===== config.mk =====
export PLATFORM = ihp-sg13g2
export DESIGN_NAME = hazard_fwd_unit
export DESIGN_NICKNAME = d
export VERILOG_FILES = /design/src/rtl/hazard_pkg.sv /design/src/rtl/fwd_sel_mux.sv /design/src/rtl/hazard_fwd_unit.sv
export SDC_FILE = /design/constraint.sdc
export NUM_CORES = 1
export LEC_CHECK = 0
export ABC_AREA = 1
export BUFFER_PORTS_ARGS = -buffer_cell sg13g2_buf_1
export CAP_MARGIN = 20
export CORE_MARGIN = 25
export CORE_UTILIZATION = 45
export DETAILED_ROUTE_END_ITERATION = 16
export HOLD_SLACK_MARGIN = 0.06
export PLACE_DENSITY = 0.87
export SYNTH_ARGS = -nofsm -noshare
export SYNTH_HDL_FRONTEND = slang
export SYNTH_HIERARCHICAL = 1
export SYNTH_SLANG_ARGS = --single-unit

===== constraint.sdc =====
create_clock -name clk -period 0.9 [get_ports clk]
set_input_delay 0.045 -clock clk [delete_from_list [all_inputs] [get_ports clk]]
set_output_delay 0.045 -clock clk [all_outputs]
set_load 0.02 [all_outputs]

===== src/rtl/hazard_pkg.sv =====
// hazard_pkg: shared definitions for the hazard/forwarding unit.
//   - FSM state encoding
//   - forward-select codes (mux input order: 0=reg, 1=WB, 2=MEM)
//   - flush_vec bit positions
//   - saturating 16-bit increment used by the perf counters
package hazard_pkg;

    typedef enum logic [1:0] {
        RUN      = 2'd0,
        LU_STALL = 2'd1,
        MEM_WAIT = 2'd2,
        FLUSH    = 2'd3
    } hz_state_t;

    localparam logic [1:0] FWD_REG = 2'd0;
    localparam logic [1:0] FWD_WB  = 2'd1;
    localparam logic [1:0] FWD_MEM = 2'd2;

    localparam int FL_IF_ID  = 0;
    localparam int FL_ID_EX  = 1;
    localparam int FL_EX_MEM = 2;

    // Width of the memory-wait down-counter (MEM_LAT <= 8 -> load value <= 6).
    localparam int WAIT_W = 4;

    function automatic logic [15:0] sat_inc16(input logic [15:0] v);
        return (v == 16'hFFFF) ? v : v + 16'd1;
    endfunction

endpackage


===== src/rtl/fwd_sel_mux.sv =====
// fwd_sel_mux: per-operand forwarding select and operand mux.
//   en           : when low, select is forced to the register operand
//   rs, rs_data  : EX source index and its register-file/immediate value
//   mem_*        : EX/MEM destination, controls and ALU result
//   wb_*         : MEM/WB destination, write enable and write-back data
//   sel, fwd     : chosen source code and the forwarded operand
// A load sitting in MEM has no data yet, so it is never a MEM source;
// the load-use stall lets it arrive through WB instead. x0 never forwards.
module fwd_sel_mux
    import hazard_pkg::*;
#(
    parameter int XLEN   = 32,
    parameter int REG_AW = 5
) (
    input  logic              en,
    input  logic [REG_AW-1:0] rs,
    input  logic [XLEN-1:0]   rs_data,
    input  logic [REG_AW-1:0] mem_rd,
    input  logic              mem_regw,
    input  logic              mem_memr,
    input  logic [XLEN-1:0]   mem_alu_rslt,
    input  logic [REG_AW-1:0] wb_rd,
    input  logic              wb_regw,
    input  logic [XLEN-1:0]   wb_data,
    output logic [1:0]        sel,
    output logic [XLEN-1:0]   fwd
);

    always_comb begin
        sel = FWD_REG;
        fwd = rs_data;
        if (en) begin
            if (mem_regw && (mem_rd != '0) && (mem_rd == rs) && !mem_memr) begin
                sel = FWD_MEM;
                fwd = mem_alu_rslt;
            end else if (wb_regw && (wb_rd != '0) && (wb_rd == rs)) begin
                sel = FWD_WB;
                fwd = wb_data;
            end
        end
    end

endmodule


===== src/rtl/hazard_fwd_unit.sv =====
// hazard_fwd_unit: EX operand forwarding plus pipeline hazard control.
//   clk, start       : clock and synchronous active-low reset
//   id_*             : ID-stage source indices and use flags (load-use check)
//   ex_*             : ID/EX sources, operands, destination and controls
//   mem_*            : EX/MEM destination, controls and ALU result
//   wb_*             : MEM/WB destination, write enable and write-back data
//   br_taken         : branch resolved taken in MEM
//   sel_a/b, fwd_a/b : forwarding selects and forwarded ALU operands
//   pc_hold, if_id_hold, id_ex_bubble, ex_mem_hold, mem_wb_hold : stall controls
//   flush_vec        : bit0 IF/ID, bit1 ID/EX, bit2 EX/MEM
//   stall_cnt, flush_cnt : saturating perf counters
// Build option: HAZARD_PERF_CNT_EN builds the perf counters; otherwise both
// counter outputs are tied to zero and no counter flops exist.
// Hold/bubble outputs are decoded from state and current inputs so that a
// hazard stalls the very cycle it is detected; flush_vec is decoded from
// state alone (one cycle after br_taken).
module hazard_fwd_unit
    import hazard_pkg::*;
#(
    parameter int XLEN         = 32,
    parameter int REG_AW       = 5,
    parameter int MEM_LAT      = 1,
    parameter int FLUSH_STAGES = 3
) (
    input  logic              clk,
    input  logic              start,
    input  logic [REG_AW-1:0] id_rs1,
    input  logic [REG_AW-1:0] id_rs2,
    input  logic              id_rs1_used,
    input  logic              id_rs2_used,
    input  logic [REG_AW-1:0] ex_rs1,
    input  logic [REG_AW-1:0] ex_rs2,
    input  logic [XLEN-1:0]   ex_rs1_data,
    input  logic [XLEN-1:0]   ex_rs2_data,
    input  logic [REG_AW-1:0] ex_rd,
    input  logic              ex_regw,
    input  logic              ex_memr,
    input  logic [REG_AW-1:0] mem_rd,
    input  logic              mem_regw,
    input  logic              mem_memr,
    input  logic              mem_memw,
    input  logic [XLEN-1:0]   mem_alu_rslt,
    input  logic [REG_AW-1:0] wb_rd,
    input  logic              wb_regw,
    input  logic [XLEN-1:0]   wb_data,
    input  logic              br_taken,
    output logic [1:0]        sel_a,
    output logic [1:0]        sel_b,
    output logic [XLEN-1:0]   fwd_a,
    output logic [XLEN-1:0]   fwd_b,
    output logic              pc_hold,
    output logic              if_id_hold,
    output logic              id_ex_bubble,
    output logic              ex_mem_hold,
    output logic              mem_wb_hold,
    output logic [2:0]        flush_vec,
    output logic [15:0]       stall_cnt,
    output logic [15:0]       flush_cnt
);

    localparam int NUM_OPS = 2;
    localparam logic [2:0] FLUSH_MASK = 3'((1 << FLUSH_STAGES) - 1);
    // The detecting RUN cycle is the first hold cycle, so the counter covers
    // the remaining MEM_LAT-2 before the releasing cycle.
    localparam logic [WAIT_W-1:0] WAIT_INIT = WAIT_W'((MEM_LAT > 1) ? MEM_LAT - 2 : 0);

    // ---------------- forwarding ----------------
    logic [NUM_OPS-1:0][REG_AW-1:0] op_rs;
    logic [NUM_OPS-1:0][XLEN-1:0]   op_data;
    logic [NUM_OPS-1:0][XLEN-1:0]   op_fwd;
    logic [NUM_OPS-1:0][1:0]        op_sel;

    assign op_rs   = {ex_rs2, ex_rs1};
    assign op_data = {ex_rs2_data, ex_rs1_data};

    for (genvar i = 0; i < NUM_OPS; i++) begin : g_op
        fwd_sel_mux #(.XLEN(XLEN), .REG_AW(REG_AW)) u_mux (
            .en           (start),
            .rs           (op_rs[i]),
            .rs_data      (op_data[i]),
            .mem_rd       (mem_rd),
            .mem_regw     (mem_regw),
            .mem_memr     (mem_memr),
            .mem_alu_rslt (mem_alu_rslt),
            .wb_rd        (wb_rd),
            .wb_regw      (wb_regw),
            .wb_data      (wb_data),
            .sel          (op_sel[i]),
            .fwd          (op_fwd[i])
        );
    end

    assign sel_a = op_sel[0];
    assign sel_b = op_sel[1];
    assign fwd_a = op_fwd[0];
    assign fwd_b = op_fwd[1];

    // ---------------- hazard detection ----------------
    hz_state_t         state;
    logic [WAIT_W-1:0] wait_cnt;
    logic              lu_hit, mem_acc;
    logic              hold_all, lu_stall;

    assign lu_hit = ex_memr && ex_regw && (ex_rd != '0) &&
                    ((id_rs1_used && (id_rs1 == ex_rd)) ||
                     (id_rs2_used && (id_rs2 == ex_rd)));
    assign mem_acc = (mem_memr || mem_memw) && (MEM_LAT > 1);

    always_comb begin
        hold_all  = 1'b0;
        lu_stall  = 1'b0;
        flush_vec = 3'b000;
        if (start) begin
            unique case (state)
                RUN: begin
                    // br_taken wins: the ID instruction is flushed anyway.
                    if (!br_taken) begin
                        if (mem_acc)     hold_all = 1'b1;
                        else if (lu_hit) lu_stall = 1'b1;
                    end
                end
                MEM_WAIT: hold_all  = (wait_cnt != '0);
                FLUSH:    flush_vec = FLUSH_MASK;
                default:  ;
            endcase
        end
    end

    assign pc_hold      = hold_all | lu_stall;
    assign if_id_hold   = hold_all | lu_stall;
    assign id_ex_bubble = lu_stall;
    assign ex_mem_hold  = hold_all;
    assign mem_wb_hold  = hold_all;

    always_ff @(posedge clk) begin
        if (!start) begin
            state    <= RUN;
            wait_cnt <= '0;
        end else begin
            unique case (state)
                RUN: begin
                    if (br_taken) begin
                        state <= FLUSH;
                    end else if (mem_acc) begin
                        state    <= MEM_WAIT;
                        wait_cnt <= WAIT_INIT;
                    end else if (lu_hit) begin
                        state <= LU_STALL;
                    end
                end
                LU_STALL: state <= RUN;
                MEM_WAIT: begin
                    // The access that caused the wait is not re-examined here.
                    if (wait_cnt == '0) state <= RUN;
                    else                wait_cnt <= wait_cnt - 1'b1;
                end
                FLUSH:    state <= RUN;
                default:  state <= RUN;
            endcase
        end
    end

    // ---------------- perf counters ----------------
`ifdef HAZARD_PERF_CNT_EN
    logic [15:0] stall_q, flush_q;
    logic        flush_entry;

    assign flush_entry = start && (state == RUN) && br_taken;

    always_ff @(posedge clk) begin
        if (!start) begin
            stall_q <= '0;
            flush_q <= '0;
        end else begin
            if (pc_hold)     stall_q <= sat_inc16(stall_q);
            if (flush_entry) flush_q <= sat_inc16(flush_q);
        end
    end

    assign stall_cnt = stall_q;
    assign flush_cnt = flush_q;
`else
    assign stall_cnt = '0;
    assign flush_cnt = '0;
`endif

endmodule


# Word level (Yosys, flattened, before mapping)
# Cells that the tools add are included.
dict set report word_totals {
  reg_bits 6
  elab_cells 64
  out_inout_bits 108
  input_bits 174
}
dict set report classes {
  mux 24
  n_reduce_logical 24
  n_eq_ne 11
  addsub 1
  bitwise_logic 2
}
# op n
set ops {}
lappend ops {{2-to-1 mux 32 bit} 6}
lappend ops {{equality test 5 bit} 6}
lappend ops {{nonzero test 5 bit} 3}
lappend ops {{2-to-1 mux 2 bit} 7}
lappend ops {{logical AND 1 bit} 13}
lappend ops {{2-to-1 mux 1 bit} 8}
lappend ops {{2-to-1 mux 3 bit} 2}
lappend ops {{case mux 2 bit (3 select lines)} 1}
lappend ops {{equality test 2 bit (second input constant)} 2}
lappend ops {{logical NOT 4 bit} 1}
lappend ops {{AND reduction 2 bit} 2}
lappend ops {{nonzero test 4 bit} 1}
lappend ops {{subtractor 4 x 1 -> 4 bit (second input constant)} 1}
lappend ops {{inequality test 3 bit (second input constant)} 1}
lappend ops {{equality test 2 x 1 -> 1 bit (second input constant)} 1}
lappend ops {{logical NOT 2 bit} 1}
lappend ops {{inequality test 2 bit (second input constant)} 1}
lappend ops {{OR reduction 2 bit} 1}
lappend ops {{logical NOT 1 bit} 1}
lappend ops {{logical OR 1 bit} 1}
lappend ops {{inverter 1 bit} 1}
lappend ops {{OR 1 bit} 1}

# Longest topological paths before layout
dict set report logic_depth {
  depth_word 9
  ltp_mapped 11
  depth_no_buf 9
}

# Cells and area by module
# Netlist, hierarchy kept.
# module area_each_um2 cells_each instances seq_area_each_um2
set modules_own_cells {}
lappend modules_own_cells {fwd_sel_mux 2400.5 288 2 0.0}
lappend modules_own_cells {hazard_fwd_unit 1173.9 117 1 293.9}

# Worst setup path before layout
# Ideal clock, no wire load.
dict set report synth_timing {
  path_kind {flip-flop to output port}
  start {register state[1]}
  end {output port pc_hold}
  path_stages_with_launch 7
  slack_ns -0.015
  arrival_ns 0.870
  required_ns 0.855
  n_path_buf 1
  path_cell_list {dfrbpq_1 > nor2b_2 > nand2_2 > nor2_1 > inv_1 > nand2_1 > buf_1}
}
dict set report synth_via {
  elab_chain_cells 4
  elab_cells_between_ends 7
  classes_between {eq/ne (1); mux (4); bitwise (1); reduce/logical (1)}
}
# item line
set synth_rtl {}
lappend synth_rtl {{start, declared} hazard_fwd_unit.sv:99} ;# hz_state_t state;
lappend synth_rtl {{start signal, assigned} hazard_fwd_unit.sv:137} ;# state <= RUN;
lappend synth_rtl {{start signal, assigned} hazard_fwd_unit.sv:143} ;# state <= FLUSH;
lappend synth_rtl {{start signal, assigned} hazard_fwd_unit.sv:145} ;# state <= MEM_WAIT;
lappend synth_rtl {{equality test 2 bit} hazard_fwd_unit.sv:114} ;# unique case (state)
lappend synth_rtl {{2-to-1 mux 1 bit} --}
lappend synth_rtl {{2-to-1 mux 1 bit} hazard_fwd_unit.sv:113} ;# if (start) begin
lappend synth_rtl {{named net ex_mem_hold} hazard_fwd_unit.sv:54} ;# output logic ex_mem_hold,
lappend synth_rtl {{OR 1 bit} --}
lappend synth_rtl {{end, declared} hazard_fwd_unit.sv:51} ;# output logic pc_hold,
# The timed path passes the listed nets, and every way through them passes these cells.

# Worst setup path after layout
dict set report layout_timing {
  start {input port ex_rs2[3]}
  end {output port fwd_b[5]}
}
dict set report layout_via {
  elab_chain_cells 5
  elab_cells_between_ends 8
  classes_between {eq/ne (2); mux (3); reduce/logical (3)}
}
# item line
set layout_rtl {}
lappend layout_rtl {{start, declared} hazard_fwd_unit.sv:32} ;# input logic [REG_AW-1:0] ex_rs2,
lappend layout_rtl {{equality test 5 bit, on equally long branches} {fwd_sel_mux.sv:36, fwd_sel_mux.sv:33}}
lappend layout_rtl {{logical AND 1 bit, on equally long branches} {fwd_sel_mux.sv:36, fwd_sel_mux.sv:33}}
lappend layout_rtl {{2-to-1 mux 32 bit / logical AND 1 bit (equally long branches)} {fwd_sel_mux.sv:36, fwd_sel_mux.sv:33}}
lappend layout_rtl {{2-to-1 mux 32 bit *} fwd_sel_mux.sv:33} ;# if (mem_regw && (mem_rd != '0) && (mem_rd == rs) && !mem_memr) begin
lappend layout_rtl {{2-to-1 mux 32 bit *} fwd_sel_mux.sv:32} ;# if (en) begin
lappend layout_rtl {{end, declared} hazard_fwd_unit.sv:50} ;# output logic [XLEN-1:0] fwd_b,
# Mark *: on every way between the ends. The rest lies on a longest branch, timed or not.

==> flow_metrics.tcl <==
set metrics [dict create \
    status "complete, but fails checks" \
    violations "setup timing" \
    syn_area_mm2 0.00597 \
    tightest_slew_ps 264 \
    path_cells "buf_16, buf_1, nand2b_1, nand3_1, nor2b_1, buf_2, buf_8, buf_8, nand3_1, nand2_1, nand2_1, nand2_1, buf_2" \
    synth_top_area_share_pct 35.2 \
    fmax_mhz 755 \
    grt_pass1_wl_um 45800 \
    post-route-util_pct 95.9 \
    grt_pass1_vias 6101 \
    cp_slowest_cell "buf_2" \
    wl_metal3_um 14900 \
    post-route-period-util_pct 147 \
    synthTopCellsByArea "nand2_1 35%, nand3_1 13%, a21oi_1 10%" \
    finalHoldViolations 0 \
    clockPowerShare_pct 7.1 \
    r2r_start "wait_cnt[0]" \
    p_total_mw 3.05 \
    drtIter0Drc 1050 \
    dr.pass1.iters 5 \
    ioPinCount 282 \
    dp_slack_ps -291 \
    area_growth_pct 109 \
    grt_max_degree 9 \
    cts_hold_buf 0 \
    clock-sinks 6 \
    period_needed_ps 1320 \
    path_class "in2out" \
    power.net_switching_mw 1.37 \
    diodes 0 \
    slew_headroom_pct 89.5 \
    setup_viol_count_final 75 \
    synth-warning-count 5 \
    coreArea_mm2 0.0130 \
    maxSlewViolCount 0 \
    netlist_instances 693 \
    clock_latency_ps 170 \
    clkTransAtPathRegs_ps 40 \
    wl_metal4_um 9620 \
    wire_per_inst_um 38.5 \
    powerDensity_mw_per_mm2 245 \
    cpPeakStageDelay_ps 160 \
    peakVddDrop_v 0.00447 \
    crit_buf_inv 6 \
    nFillCells 206 \
    switching_share_pct 44.9 \
    place_congestion 0.613 \
    layout_setup_ws_ps -425 \
    drtAntennaViolNets 0 \
    leakage_nw 243 \
    rsz0062_at_grt "true" \
    min_path_cells 3 \
    grt.overflow.total 0 \
    cp.required_ps 850 \
    ys_types 26 \
    yosysTopAreaCell "nand2_1" \
    cts_tree "built" \
    via_per_inst 6.90 \
    fp.dieArea_mm2 0.0273 \
    cts_buffers 3 \
    synth_seq_area_share_pct 4.92 \
    start_util_pct 45.9 \
    hold_end "state[1]" \
    tapCellCount 0 \
    synth_flop_cell "dfrbpq_1" \
    htree_levels 1 \
    crit_arrival_ps 1280 \
    drv_cap 0 \
    hp-class "in2reg" \
    path_common_cell "nand2_1" \
    end_kind "primary output" \
    worstPathMaxFanout 8 \
    r2r-end "wait_cnt[1]" \
    combPwrFrac_pct 80.6 \
    drc_errors 0 \
    routed-via-count 7420 \
    whs_ps 115 \
    antenna_found_initial 0 \
    totalWireLength_um 41400 \
    r2r_cells 7 \
    fin_worst_skew_ps 5.59 \
    drv_fanout 0 \
    regToRegSetupSlack_ps -50 \
    cp-start-kind "input pin" \
    ys_seq_elements 6 \
    fp.dieH_um 165 \
    root_buffer "buf_4" \
    die_w_um 165 \
    cts_buffer_depth 2 \
    drive_above_1_share_pct 43.1 \
    fp-row-count 30 \
    synth_area_per_cell_um2 8.62 \
    dp_hpwl_um 21900 \
    holdCritStartpoint "br_taken" \
    crit_family "simple AND/OR/NAND/NOR gates" \
    p_seq_share_pct 12.3 \
    portBuffers 248 \
    num-nets-final 1251 \
    topRoutingLayerUsed "Metal5" \
    p_int_mw 1.68 \
    metal2Wirelength_um 16700 \
    grt_use_total_pct 15.1 \
]
-- area by class of cell --
cell class	count	area [um2]	share of cell area, %
Multi-Input combinational cell	581	5820	46.7
Clock buffer	3	43.5	0.349
Tie cell	38	276	2.21
Inverter	28	183	1.47
Timing Repair Buffer	419	5840	46.9
Sequential cell	6	301	2.42
-- state kept, by name, indices dropped and copies added (netlist names) --
register / count
state: 2
wait_cnt: 4
-- worst max path at each step --
stage	startpoint	end	cells after the start
after detailed placement	ex_rs1[1]	fwd_a[24]	10
after global routing	ex_rs2[3]	fwd_b[27]	13
after CTS	wb_rd[4]	fwd_a[24]	12
after floorplan	wb_rd[2]	fwd_a[30]	9
after global placement	wb_rd[4]	fwd_b[28]	11
final	ex_rs2[3]	fwd_b[5]	13
-- per-layer routing --
layer,global-route usage [%],vias to the layer above
Metal1,-,2901
Metal3,21.3,1140
Metal2,38.5,3345
Metal5,0,-
Metal4,2.95,34
-- cells in the mapped netlist, types with 5 or more instances --
cell type and n:
a21oi_1 69, buf_1 60, buf_2 10, buf_8 6
dfrbpq_1 6, inv_1 23, inv_2 5, nand2_1 290
nand2b_1 14, nand3_1 85, nor2_1 19, nor2b_1 67
nor3_1 7, xnor2_1 10, xor2_1 6
-- layout by cell type (no fill, tap or decap), types with 12 or more instances in the layout --
cell type / n
a21oi_1: 36
a21oi_2: 33
buf_1: 236
buf_16: 24
buf_2: 45
buf_8: 108
inv_1: 13
inv_2: 14
nand2_1: 88
nand2_2: 204
nand2b_1: 14
nand3_1: 85
nor2_1: 12
nor2b_1: 64
tielo: 32
-- tightest hold or removal path: cells and delay by family --
family,cells,cell delay [ps]
buffers and inverters,1,70
AND/OR/NAND/NOR,2,130
-- cells by family (layout without fill, tap and decap cells) --
family                 count (synthesis)  count (layout)  synth area share [%]
XOR/XNOR                              16              16                  3.89
other                                  2              38                 0.243
AND/OR/NAND/NOR                      495             495                  66.4
flip-flops                             6               6                  4.92
buffers and inverters                104             450                  13.9
AO/OA/AOI/OAI                         70              70                  10.6
-- power groups by stage --
stage | registers (mW) | logic, mW | clock network (mW)
after floorplan | 0.374 | 0.763 | 0
after global placement | 0.374 | 1.39 | 0
after detailed placement | 0.374 | 1.43 | 0
after CTS | 0.372 | 1.88 | 0.182
after global routing | 0.375 | 2.56 | 0.219
final | 0.375 | 2.46 | 0.216
-- through the flow --
step | instances | setup TNS (ps) | cell area [um2]
2_1_floorplan | 729 | 0 | 6240
3_3_place_gp | 1023 | -14230 | 8950
3_5_place_dp | 1023 | -16710 | 8950
4_1_cts | 1063 | -9800 | 11200
5_1_grt | 1075 | -26890 | 12500
6_report | 1075 | -23110 | 12500
-- repair_timing --
item / 4_1_cts / 5_1_grt
gates cloned: 0 / 0
pin swaps: 58 / 83
endpoints found under the setup margin: 71 / 75
gates resized for setup: 350 / 161
setup buffers: 39 / 17
No activity file was read; power rests on OpenSTA's default activity.
